--- src/rtl/lc3_mem_pkg.sv ---
// rtl/lc3_mem_pkg.sv - shared types and helpers for the LC-3 memory arbiter
package lc3_mem_pkg;

    typedef enum logic [1:0] {
        ARB_IDLE,
        ARB_ISSUE,
        ARB_WAIT,
        ARB_RESP
    } arb_state_e;

    typedef enum logic {
        MEM_RD,
        MEM_WR
    } mem_op_e;

    // Channel index width; a single channel still needs a 1-bit index.
    function automatic int idx_width(input int n);
        return (n > 1) ? $clog2(n) : 1;
    endfunction

endpackage

--- src/rtl/lc3_rr_arbiter.sv ---
// rtl/lc3_rr_arbiter.sv - combinational round-robin pick starting after ptr
module lc3_rr_arbiter
    import lc3_mem_pkg::*;
#(
    parameter int NUM_CH = 2,
    localparam int IDX_W = idx_width(NUM_CH)
) (
    input  logic [NUM_CH-1:0] req,
    input  logic [IDX_W-1:0]  ptr,
    output logic [NUM_CH-1:0] grant,
    output logic [IDX_W-1:0]  grant_idx,
    output logic              any
);

    function automatic int wrap(input int i);
        return (i >= NUM_CH) ? i - NUM_CH : i;
    endfunction

    // Search ptr+1 .. ptr+NUM_CH so the last winner has the lowest priority.
    always_comb begin
        grant     = '0;
        grant_idx = '0;
        any       = 1'b0;
        for (int k = 1; k <= NUM_CH; k++) begin
            if (!any && req[wrap(int'(ptr) + k)]) begin
                any                         = 1'b1;
                grant[wrap(int'(ptr) + k)]  = 1'b1;
                grant_idx                   = IDX_W'(wrap(int'(ptr) + k));
            end
        end
    end

endmodule

--- src/rtl/lc3_mem_arbiter.sv ---
// rtl/lc3_mem_arbiter.sv - N-channel round-robin arbiter onto one fixed-latency memory port
module lc3_mem_arbiter
    import lc3_mem_pkg::*;
#(
    parameter int NUM_CH  = 2,
    parameter int ADDR_W  = 16,
    parameter int DATA_W  = 16,
    parameter int MEM_LAT = 2
) (
    input  logic                     clock,
    input  logic                     reset,
    input  logic [NUM_CH-1:0]        req_valid,
    output logic [NUM_CH-1:0]        req_ready,
    input  logic [NUM_CH-1:0]        req_we,
    input  logic [NUM_CH*ADDR_W-1:0] req_addr,
    input  logic [NUM_CH*DATA_W-1:0] req_wdata,
    output logic [NUM_CH-1:0]        rsp_valid,
    output logic [DATA_W-1:0]        rsp_rdata,
    output logic                     mem_en,
    output logic                     mem_we,
    output logic [ADDR_W-1:0]        mem_addr,
    output logic [DATA_W-1:0]        mem_wdata,
    input  logic [DATA_W-1:0]        mem_rdata,
    input  logic                     mem_rdy
);

    localparam int IDX_W = idx_width(NUM_CH);
    localparam int CNT_W = (MEM_LAT >= 1) ? $clog2(MEM_LAT + 1) : 1;
    localparam logic [CNT_W-1:0] CNT_MAX = CNT_W'(MEM_LAT);

    if (NUM_CH < 1) begin : g_bad_num_ch
        $error("lc3_mem_arbiter: NUM_CH must be >= 1");
    end
    if (MEM_LAT < 1) begin : g_bad_mem_lat
        $error("lc3_mem_arbiter: MEM_LAT must be >= 1");
    end

    arb_state_e        state_q, state_d;
    logic [IDX_W-1:0]  rr_ptr_q;
    logic [IDX_W-1:0]  gnt_idx_q;
    mem_op_e           op_q;
    logic [ADDR_W-1:0] addr_q;
    logic [DATA_W-1:0] wdata_q;
    logic [DATA_W-1:0] rdata_q;
    logic [CNT_W-1:0]  cnt_q;

    logic [NUM_CH-1:0] arb_grant;
    logic [IDX_W-1:0]  arb_idx;
    logic              arb_any;
    logic              wait_done;

    lc3_rr_arbiter #(
        .NUM_CH (NUM_CH)
    ) u_rr_arbiter (
        .req       (req_valid),
        .ptr       (rr_ptr_q),
        .grant     (arb_grant),
        .grant_idx (arb_idx),
        .any       (arb_any)
    );

    assign wait_done = (cnt_q == CNT_MAX) && mem_rdy;

    always_ff @(posedge clock or posedge reset) begin
        if (reset) begin
            state_q <= ARB_IDLE;
        end else begin
            state_q <= state_d;
        end
    end

    always_comb begin
        state_d = state_q;
        case (state_q)
            ARB_IDLE:  if (arb_any) state_d = ARB_ISSUE;
            ARB_ISSUE: state_d = ARB_WAIT;
            ARB_WAIT:  if (wait_done) state_d = ARB_RESP;
            ARB_RESP:  state_d = ARB_IDLE;
            default:   state_d = ARB_IDLE;
        endcase
    end

    // Transaction latch, latency counter and captured read data.
    always_ff @(posedge clock or posedge reset) begin
        if (reset) begin
            rr_ptr_q  <= IDX_W'(NUM_CH - 1);
            gnt_idx_q <= '0;
            op_q      <= MEM_RD;
            addr_q    <= '0;
            wdata_q   <= '0;
            rdata_q   <= '0;
            cnt_q     <= '0;
        end else begin
            case (state_q)
                ARB_IDLE: begin
                    if (arb_any) begin
                        gnt_idx_q <= arb_idx;
                        rr_ptr_q  <= arb_idx;
                        op_q      <= req_we[arb_idx] ? MEM_WR : MEM_RD;
                        addr_q    <= req_addr[arb_idx*ADDR_W +: ADDR_W];
                        wdata_q   <= req_wdata[arb_idx*DATA_W +: DATA_W];
                    end
                end
                ARB_ISSUE: cnt_q <= CNT_W'(1);
                ARB_WAIT: begin
                    if (wait_done) begin
                        rdata_q <= (op_q == MEM_WR) ? '0 : mem_rdata;
                    end else if (cnt_q != CNT_MAX) begin
                        cnt_q <= cnt_q + 1'b1;
                    end
                end
                default: ;
            endcase
        end
    end

    // Grant is Mealy: visible only in the IDLE cycle the handshake completes.
    always_comb begin
        req_ready = '0;
        rsp_valid = '0;
        mem_en    = 1'b0;
        mem_we    = 1'b0;
        case (state_q)
            ARB_IDLE:  req_ready = arb_grant;
            ARB_ISSUE: begin
                mem_en = 1'b1;
                mem_we = (op_q == MEM_WR);
            end
            ARB_RESP:  rsp_valid[gnt_idx_q] = 1'b1;
            default: ;
        endcase
    end

    assign mem_addr  = addr_q;
    assign mem_wdata = wdata_q;
    assign rsp_rdata = rdata_q;

endmodule

--- config.mk ---
export PLATFORM = asap7
export DESIGN_NAME = lc3_mem_arbiter
export DESIGN_NICKNAME = d
export VERILOG_FILES = /design/src/rtl/lc3_mem_pkg.sv /design/src/rtl/lc3_rr_arbiter.sv /design/src/rtl/lc3_mem_arbiter.sv
export SDC_FILE = /design/constraint.sdc
export NUM_CORES = 1
export LEC_CHECK = 0
export BUFFER_PORTS_ARGS = -buffer_cell BUFx2_ASAP7_75t_R
export CAP_MARGIN = 15
export CORE_UTILIZATION = 40
export CORNER = TC
export CTS_CLUSTER_DIAMETER = 8
export DETAILED_ROUTE_END_ITERATION = 8
export GPL_ROUTABILITY_DRIVEN = 0
export PLACE_DENSITY = 0.69
export SETUP_SLACK_MARGIN = 5.0
export SYNTH_ARGS = -nofsm -noshare
export SYNTH_HDL_FRONTEND = slang
export SYNTH_SLANG_ARGS = --single-unit
--- constraint.sdc ---
# times in ps, capacitances in fF
create_clock -name clock -period 350 [get_ports clock]
set_clock_uncertainty 20 [all_clocks]
set_input_delay 35 -clock clock [delete_from_list [all_inputs] [get_ports clock]]
set_output_delay 35 -clock clock [all_outputs]
set_load 1 [all_outputs]
==> results of run 1 <==
-- sequential cells by signal, summed over array words and instances (netlist names) --
signal     cells
mem_wdata     16
mem_addr      16
rsp_rdata     16
op_q           1
rr_ptr_q       1
gnt_idx_q      1
state_q        2
cnt_q          2
-- through the flow --
stage	power [mW]	std cells	hold WS, ps	cell area [sq um]	util
after global placement	0.8371	550	36.69	56.37	0.5327
after floorplan	0.7280	347	23.48	45.34	-
after global routing	1.064	726	0.7523	69.20	0.6539
final	1.020	726	3.857	69.20	0.6539
after CTS	1.005	669	-21.64	65.04	0.6146
after detailed placement	0.8433	550	37.00	56.37	0.5327
-- layer usage --
metal	vias to the layer above	GRT usage	share of wire	routed length (um)
M5	0	0.02613	0.047	53
M4	64	0.04921	0.14	153
M1	1608	-	-	-
M3	291	0.1700	0.48	547
M2	2135	0.1754	0.33	376
M6	0	0	0	0
M7	-	0	0	0
-- where the power goes --
part / switching, mW / internal, mW
clock network: 0.0564 / 0.0188
registers: 0.0724 / 0.311
logic: 0.273 / 0.289
total: 0.402 / 0.619
-- cells in the mapped netlist --
cell type	instances
AOI21x1	33
BUFx2	10
OR4x2	1
XOR2x2	1
NAND2x2	2
AOI22x1	33
NOR2x1	2
BUFx12f	3
AO21x1	20
AND3x1	19
BUFx4f	3
OAI22x1	1
INVx1	58
OAI21x1	3
DFFASRHQNx1	55
AND4x2	1
BUFx6f	2
OA21x2	2
TIEHIx1	1
AND2x2	2
OR3x1	3
NAND2x1	35
BUFx3	3
-- worst min-delay path by stage --
| stage | startpoint | to | depth (start not counted) |
|---|---|---|---|
| 2_1_floorplan | req_valid[1] | rr_ptr_q | 2 |
| 3_3_place_gp | mem_addr[3] | mem_addr[3] | 1 |
| 3_5_place_dp | mem_addr[3] | mem_addr[3] | 1 |
| 4_1_cts | mem_rdata[9] | rsp_rdata[9] | 3 |
| 5_1_grt | req_valid[0] | rr_ptr_q | 4 |
| 6_report | mem_rdy | state_q[0] | 4 |
-- worst register-to-register path: stages (launching register included) --
cell and delay, ps:
DFFASRHQNx1 86, NAND2x2 28, AO21x2 25, BUFx10 36
AOI21x1 61, AOI22x1 19, BUFx2 24
-- layout make-up --
| type | instances | area [sq um] | share of cell area |
|---|---|---|---|
| clock buffer | 6 | 0.4374 | 0.006321 |
| clock inverter | 1 | 0.07290 | 0.001054 |
| inverter | 58 | 2.552 | 0.03687 |
| multi-input combinational | 158 | 17.15 | 0.2478 |
| sequential | 55 | 20.85 | 0.3013 |
| tap | 76 | 2.216 | 0.03203 |
| tie | 55 | 2.406 | 0.03477 |
| timing repair buffer | 317 | 23.52 | 0.3399 |
-- kinds of logic after synthesis --
logic type | Yosys count | share of synthesized area
other | 1 | 0.001018
buffers and inverters | 79 | 0.1153
DFF | 55 | 0.4851
xor gates and xnor gates | 1 | 0.003731
and+or+nand+nor | 65 | 0.1364
AOI/OAI and AO/OA | 92 | 0.2585
==> reports/metrics.csv, run 1 <==
metric,value,unit
status,completed,
setup tns final,0,ps
layout filler cell count,529,
DR DRC count,0,
pwr/cell area,14740,nW/um^2
CP Cell Sequence,NAND2x2 -> AO21x2 -> BUFx10 -> AOI21x1 -> AOI22x1 -> BUFx2,
Total Die Area,152.9,sq um
sequential fraction of the synthesis area,0.4851,
Stages on worst setup path,6,
"Slew Viols, Final",0,
max_cap viols,0,
Setup CP Type,flip-flop to flip-flop,
Tcrit/Tclk final,0.8948,
Nets,737,
Via-to-Cell Ratio,5.645,
cells on worst reg2reg path,6,
worst r2r src,state_q[1],
Critical Path Start,state_q[1],
H-Tree Depth,2,
Critical Path End Type,flip-flop,
"Hold Vio Cnt, Final",0,
CP peak stage delay,86,ps
vias in the first global route,3979,
post-synthesis instance area,42.98,sq um
num ports,141,
clk slew on worst S/H paths,48,ps
initial DRC count,63,
CP max stage cell,DFFASRHQNx1,
Top delay family on crit path,flip-flops,
worst vdd ir,5.259,mV
count of state elements after synthesis,55,
core area,105.8,sq um
CP required,373,ps
clk buf depth,2,
Post-Place Setup Slack,70.21,ps
Vert. Die Dim,12.37,um
Resize count post-CTS,0,
Slew headroom,0.5301,
Setup Buffers After CTS,0,
main area contributors after synthesis,"DFFASRHQNx1, AOI22x1, AOI21x1",
fmax,3193,MHz
Hold/Removal Path Class,primary input to flip-flop,
post-layout minimum cycle time,313.2,ps
Final HPWL DP,741.3,um
Vias,4098,
global-route wire length before repair,1729,um
largest net degree at the start of global routing,56,
CP max FO,55,
WL final,1131,um
layout cell share with drive strength beyond 1,0.5154,
"area leader, netlist",DFFASRHQNx1,
hold buffers post-CTS,112,
Worst Tran Pin Value,150.4,ps
most frequent cells in the layout,"BUFx2, INVx1, DFFASRHQNx1, TIEHIx1, NAND2x1",
input/output buffers,140,
final setup fails,0,
Synth Area per Inst,0.1467,sq um
final global-route overflow total,0,
Startpoint Class,flip-flop,
Setup crit end,mem_addr[4],
TritonCTS Buffers,5,
initial core utilization,0.4062,
row count,38,
P_leak,48.13,nW
CTS tree,done,
Synth top area share,0.4851,
PnR worst setup slack,36.81,ps
Area growth syn-to-layout,60.99,%
first-pass iteration count of the detailed router,3,
Critical R2R Capture,mem_addr[4],
worst reg-to-reg setup slack,37,ps
WL per Instance,1.558,um
Sink Count,55,
Final ANT Viol Nets,0,
CTS root buf,BUFx2,
"Clk Latency, worst-skew pair",58,ps
Cells after Synth,293,
unrepaired setup endpoints after global routing,no,
library cells used by synthesis,23,
GRT Resource Usage Total,0.08542,
arrival time worst endpoint,336,ps
Syn. warnings,1,
Die X,12.37,um
Crit path buffers/inverters,2,
n_diodes,0,
"commonest non-fill, non-tap cell in the layout",BUFx2,
Note: power is estimated with default switching activity, not from simulation.
==> run 2: changes to the inputs <==
--- a/config.mk
+++ b/config.mk
@@ -13,7 +13,7 @@
 export DETAILED_ROUTE_END_ITERATION = 8
 export GPL_ROUTABILITY_DRIVEN = 0
 export PLACE_DENSITY = 0.69
-export SETUP_SLACK_MARGIN = 5.0
+export SETUP_SLACK_MARGIN = 40.0
 export SYNTH_ARGS = -nofsm -noshare
 export SYNTH_HDL_FRONTEND = slang
 export SYNTH_SLANG_ARGS = --single-unit
==> constraint.sdc (replaced) <==
# times in ps, capacitances in fF
create_clock -name clock -period 340 [get_ports clock]
set_clock_uncertainty 20 [all_clocks]
set_input_delay 34 -clock clock [delete_from_list [all_inputs] [get_ports clock]]
set_output_delay 34 -clock clock [all_outputs]
set_load 1 [all_outputs]
==> reports/metrics.csv, run 2 (synthesized netlist as in run 1, its figures left out) <==
metric,value,unit,change
status,"finished, violations left",,
failing checks,negative hold slack,,
Sink Count,55,,unchanged
clk buf depth,2,,unchanged
Hold Slack,-2.724,ps,-6.581 ps
"Slew Viols, Final",0,,unchanged
initial DRC count,75,,+19%
n_diodes,0,,unchanged
CP max stage cell,DFFASRHQNx1,,
switching power,0.4156,mW,+3.5%
combinational fraction of design power,0.559,,+0.009
TritonCTS Buffers,5,,unchanged
Tot Pwr,1.086,mW,+6.5%
Vias,4138,,+0.98%
setup tns final,0,ps,unchanged
Area growth syn-to-layout,63.30,%,
DR DRC count,0,,unchanged
pwr/cell area,15480,nW/um^2,+5.0%
Worst Tran Pin Value,154.3,ps,+3.910 ps
input/output buffers,140,,unchanged
worst r2r src,state_q[0],,
Stages on worst setup path,7,,+1
final setup fails,0,,unchanged
CP max FO,55,,unchanged
final cell count without fillers,733,,+0.96%
Layout Utilization,0.6633,,+0.009369
Startpoint Class,flip-flop,,
Critical Path End Type,flip-flop,,
Final ANT Viol Nets,0,,unchanged
CP peak stage delay,71,ps,-15 ps
row count,38,,unchanged
Tcrit/Tclk final,0.9230,,+0.02814
num ports,141,,unchanged
CTS tree,done,,
arrival time worst endpoint,335,ps,about the same
Post-Place Setup Slack,60.36,ps,-9.845 ps
CP Cell Sequence,BUFx3 -> NAND2x2 -> AO21x2 -> BUFx12f -> AOI21x1 -> AOI22x1 -> BUFx2,,
GRT Resource Usage Total,0.08477,,-0.0006546
clock power share,0.086,,+0.012
P_leak,49.61,nW,+3.1%
worst reg-to-reg setup slack,26,ps,-11 ps
placed instance count,551,,+0.18%
clk slew on worst S/H paths,46,ps,about the same
first-pass iteration count of the detailed router,3,,unchanged
vias in the first global route,3880,,-2.5%
worst vdd ir,5.362,mV,+2.0%
Critical R2R Capture,mem_addr[8],,
Slew headroom,0.5179,,-0.01222
Top delay family on crit path,buffers and inverters,,
final global-route overflow total,0,,unchanged
post-layout minimum cycle time,313.8,ps,+0.6200 ps
Total Die Area,152.9,sq um,unchanged
core area,105.8,sq um,unchanged
Critical Path Start,state_q[0],,
layout filler cell count,524,,-0.95%
Crit path buffers/inverters,3,,+1
initial core utilization,0.4062,,unchanged
Internal Power,0.6707,mW,+8.4%
max_cap viols,0,,unchanged
Via-to-Cell Ratio,5.645,,about the same
WL final,1138,um,+0.62%
CTS root buf,BUFx2,,
Setup CP Type,flip-flop to flip-flop,,
CP required,362,ps,-11 ps
Final HPWL DP,738.7,um,-0.35%
Nets,744,,+0.95%
global-route wire length before repair,1718,um,-0.64%
Die X,12.37,um,unchanged
fmax,3187,MHz,-0.20%
Vert. Die Dim,12.37,um,unchanged
Setup crit end,mem_addr[8],,
"Hold Vio Cnt, Final",3,,+3
PnR worst setup slack,26.19,ps,-10.62 ps
cells on worst reg2reg path,7,,+1
most frequent cells in the layout,"BUFx2, INVx1, DFFASRHQNx1, TIEHIx1, NAND2x1",,
layout cell share with drive strength beyond 1,0.5221,,+0.006685
Seq pwr share,0.355,,-0.021
WL per Instance,1.553,um,-0.34%
Hold/Removal Path Class,primary input to asynchronous set/reset pin,,
"commonest non-fill, non-tap cell in the layout",BUFx2,,
largest net degree at the start of global routing,56,,unchanged
unrepaired setup endpoints after global routing,yes,,
H-Tree Depth,2,,unchanged
"Clk Latency, worst-skew pair",58,ps,about the same
sw frac,0.3826,,-0.01108
-- run 2: changes by cell type in the layout (fill, tap and decap cells not counted) --
cell / previous run / this run
INVx2: 1 / 2
BUFx8: 0 / 1
INVx1: 57 / 56
BUFx12f: 0 / 1
BUFx2: 315 / 313
BUFx6f: 3 / 4
INVx3: 1 / 0
BUFx3: 4 / 11
-- run 2: what timing repair did --
action / 4_1_cts / 5_1_grt
endpoints found under the hold margin: 82 / 75
hold buffers: 114 / 55
setup buffers: 2 / 4
resized for setup: 0 / 5
pin swaps: 1 / 2
endpoints found under the setup margin: 2 / 22
-- run 2: final cells by class --
class	count	area, sq um	share of cell area
clock buffers	7	0.7436	0.01059
tie cells	55	2.406	0.03428
multi-input cells	158	17.15	0.2443
flip-flops and latches	55	20.85	0.2971
well taps	76	2.216	0.03157
inverters	58	2.566	0.03656
repair buffers	324	24.26	0.3457
-- run 2: routing by layer --
layer | track usage | wire length [um] | vias to the layer above
M7 | 0 | 0 | -
M5 | 0.02205 | 49 | 0
M2 | 0.1793 | 382 | 2160
M4 | 0.04842 | 145 | 62
M1 | - | - | 1622
M6 | 0 | 0 | 0
M3 | 0.1675 | 559 | 294
-- run 2: tightest hold or removal path: cells and delay by family --
family | cells | cell delay, ps
buffers and inverters | 3 | 85
-- run 2: worst min-delay path by stage --
stage                                to  slack [ps]  cells past startpoint
after CTS                  rsp_rdata[9]         -21                      3
final                      rsp_rdata[5]          -3                      3
after floorplan                rr_ptr_q          22                      2
after global placement      mem_addr[3]          37                      1
after global routing       rsp_rdata[5]          -2                      3
after detailed placement  mem_wdata[12]          37                      1
-- run 2: through the flow --
stage          area, sq um  hold WS (ps)
4_1_cts              65.68        -21.19
5_1_grt              70.19        -1.866
6_report             70.19        -2.724
3_5_place_dp         56.45         37.14
3_3_place_gp         56.45         36.67
2_1_floorplan        45.34         22.48
-- run 2: power groups by stage --
stage	clock network [mW]	registers, mW	logic [mW]
finish	0.0930	0.386	0.607
global route	0.0995	0.392	0.640
CTS	0.0952	0.386	0.574
detailed placement	0	0.401	0.466
global placement	0	0.400	0.462
floorplan	0	0.383	0.366
==> run 3: changes to the inputs <==
--- a/config.mk
+++ b/config.mk
@@ -5,8 +5,10 @@
 export SDC_FILE = /design/constraint.sdc
 export NUM_CORES = 1
 export LEC_CHECK = 0
+export ABC_AREA = 0
 export BUFFER_PORTS_ARGS = -buffer_cell BUFx2_ASAP7_75t_R
 export CAP_MARGIN = 15
+export CORE_MARGIN = 1.2
 export CORE_UTILIZATION = 40
 export CORNER = TC
 export CTS_CLUSTER_DIAMETER = 8
==> reports/metrics.csv, run 3 (synthesized netlist as in run 1, its figures left out) <==
metric,value,unit,change
status,completed,,
Vias,4147,,+0.22%
Final HPWL DP,779.6,um,+5.5%
Worst Tran Pin Value,151.7,ps,-2.633 ps
CTS root buf,BUFx2,,
clk slew on worst S/H paths,46,ps,about the same
fmax,3200,MHz,+0.41%
max_cap viols,0,,unchanged
Slew headroom,0.5261,,+0.008228
Area growth syn-to-layout,60.99,%,
"commonest non-fill, non-tap cell in the layout",BUFx2,,
initial DRC count,55,,-27%
setup tns final,0,ps,unchanged
P_leak,48.21,nW,-2.8%
Critical R2R Capture,mem_wdata[14],,
placed instance count,548,,-0.54%
clk buf depth,2,,unchanged
Critical Path End Type,flip-flop,,
Tcrit/Tclk final,0.9192,,-0.003777
most frequent cells in the layout,"BUFx2, INVx1, DFFASRHQNx1, TIEHIx1, NAND2x1",,
CP max FO,46,,-16%
Setup CP Type,flip-flop to flip-flop,,
TritonCTS Buffers,5,,unchanged
Final ANT Viol Nets,0,,unchanged
combinational fraction of design power,0.566,,+0.007
Reg area,20.85,sq um,unchanged
global-route wire length before repair,1770,um,+3.0%
initial core utilization,0.4172,,+0.01098
first-pass iteration count of the detailed router,4,,+1
Internal Power,0.6415,mW,-4.4%
Nets,739,,-0.67%
final global-route overflow total,0,,unchanged
switching power,0.4128,mW,-0.69%
M2 usage,0.1759,,-0.003374
Die X,12.77,um,+3.2%
unrepaired setup endpoints after global routing,no,,
GRT Resource Usage Total,0.08161,,-0.003154
"Clk Latency, worst-skew pair",57,ps,about the same
input/output buffers,140,,unchanged
row count,37,,-2.6%
arrival time worst endpoint,336,ps,about the same
footprint of the multi-input gates,17.15,sq um,unchanged
M4 usage,0.04305,,-0.005374
clock power share,0.070,,-0.016
layout cell share with drive strength beyond 1,0.5161,,-0.005941
"Hold Vio Cnt, Final",0,,-3
M3 GRT Util,0.1534,,-0.01411
final cell count without fillers,725,,-1.1%
Seq pwr share,0.365,,+0.010
worst reg-to-reg setup slack,27,ps,about the same
cells on worst reg2reg path,7,,unchanged
final setup fails,0,,unchanged
pwr/cell area,15240,nW/um^2,-1.6%
"Slew Viols, Final",0,,unchanged
num ports,141,,unchanged
vias in the first global route,3803,,-2.0%
n_diodes,0,,unchanged
CP required,363,ps,+2 ps
layout filler cell count,552,,+5.3%
Vert. Die Dim,12.77,um,+3.2%
CTS tree,done,,
H-Tree Depth,2,,unchanged
core area,103.0,sq um,-2.6%
Total Die Area,163.0,sq um,+6.6%
sw frac,0.3915,,+0.008944
Startpoint Class,flip-flop,,
worst r2r src,state_q[1],,
Via-to-Cell Ratio,5.720,,+1.3%
Hold/Removal Path Class,primary input to asynchronous set/reset pin,,
WL per Instance,1.630,um,+5.0%
WL final,1182,um,+3.9%
post-layout minimum cycle time,312.5,ps,-1.284 ps
largest net degree at the start of global routing,47,,-16%
Sink Count,55,,unchanged
most used routing layer in global routing,M2,,
DR DRC count,0,,unchanged
worst vdd ir,5.451,mV,+1.7%
-- run 3: per-layer routing --
metal / share of wire / routed length, um
M4: 0.13 / 152
M3: 0.47 / 554
M5: 0.052 / 62
M6: 0 / 0
M2: 0.35 / 413
M7: 0 / 0
-- run 3: timing repair --
action | CTS | global route
gates resized for setup | 0 | 2
pin swaps | 0 | 0
cloned | 0 | 0
setup buffers | 1 | 2
endpoints found under the setup margin | 1 | 21
endpoints found under the hold margin | 82 | 75
hold buffers | 112 | 56
-- run 3: cell type report --
cell class | count | share of cell area
Timing Repair Buffer | 319 | 0.3418
Sequential cell | 55 | 0.3013
Multi-Input combinational cell | 158 | 0.2478
Inverter | 58 | 0.03687
Tie cell | 55 | 0.03477
Tap cell | 74 | 0.03118
Clock buffer | 6 | 0.006321
-- run 3: worst max-delay path: stages, from the launching register on --
cell,delay (ps)
DFFASRHQNx1,70
BUFx3,25
NAND2x2,15
AO21x2,22
BUFx10,29
AOI21x1,30
AOI22x1,20
BUFx2,25
-- run 3: worst max path at each step --
| stage | from | end | cells after the start |
|---|---|---|---|
| 6_report | state_q[1] | mem_wdata[14] | 7 |
| 5_1_grt | state_q[1] | mem_wdata[3] | 7 |
| 4_1_cts | state_q[1] | req_ready[0] | 4 |
| 3_5_place_dp | state_q[1] | rsp_rdata[14] | 5 |
| 3_3_place_gp | state_q[1] | rsp_rdata[4] | 5 |
| 2_1_floorplan | reset | rr_ptr_q | 1 |
-- run 3: power groups by stage --
stage                     clock network (mW)  registers [mW]  logic, mW
after floorplan                            0           0.383      0.366
after global placement                     0           0.399      0.462
after detailed placement                   0           0.400      0.468
after CTS                             0.0743           0.386      0.573
after global routing                  0.0797           0.390      0.630
final                                 0.0733           0.385      0.596
-- run 3: through the flow --
step	area (sq um)	total power, mW	setup WS [ps]	util	hold slack, ps
global route	69.20	1.099	29.29	0.6716	1.595
detailed placement	56.19	0.8675	68.37	0.5454	36.83
global placement	56.19	0.8614	73.50	0.5454	36.70
finish	69.20	1.054	27.47	0.6716	0.2665
floorplan	45.34	0.7494	74.88	-	22.48
CTS	64.88	1.033	42.18	0.6297	-20.93
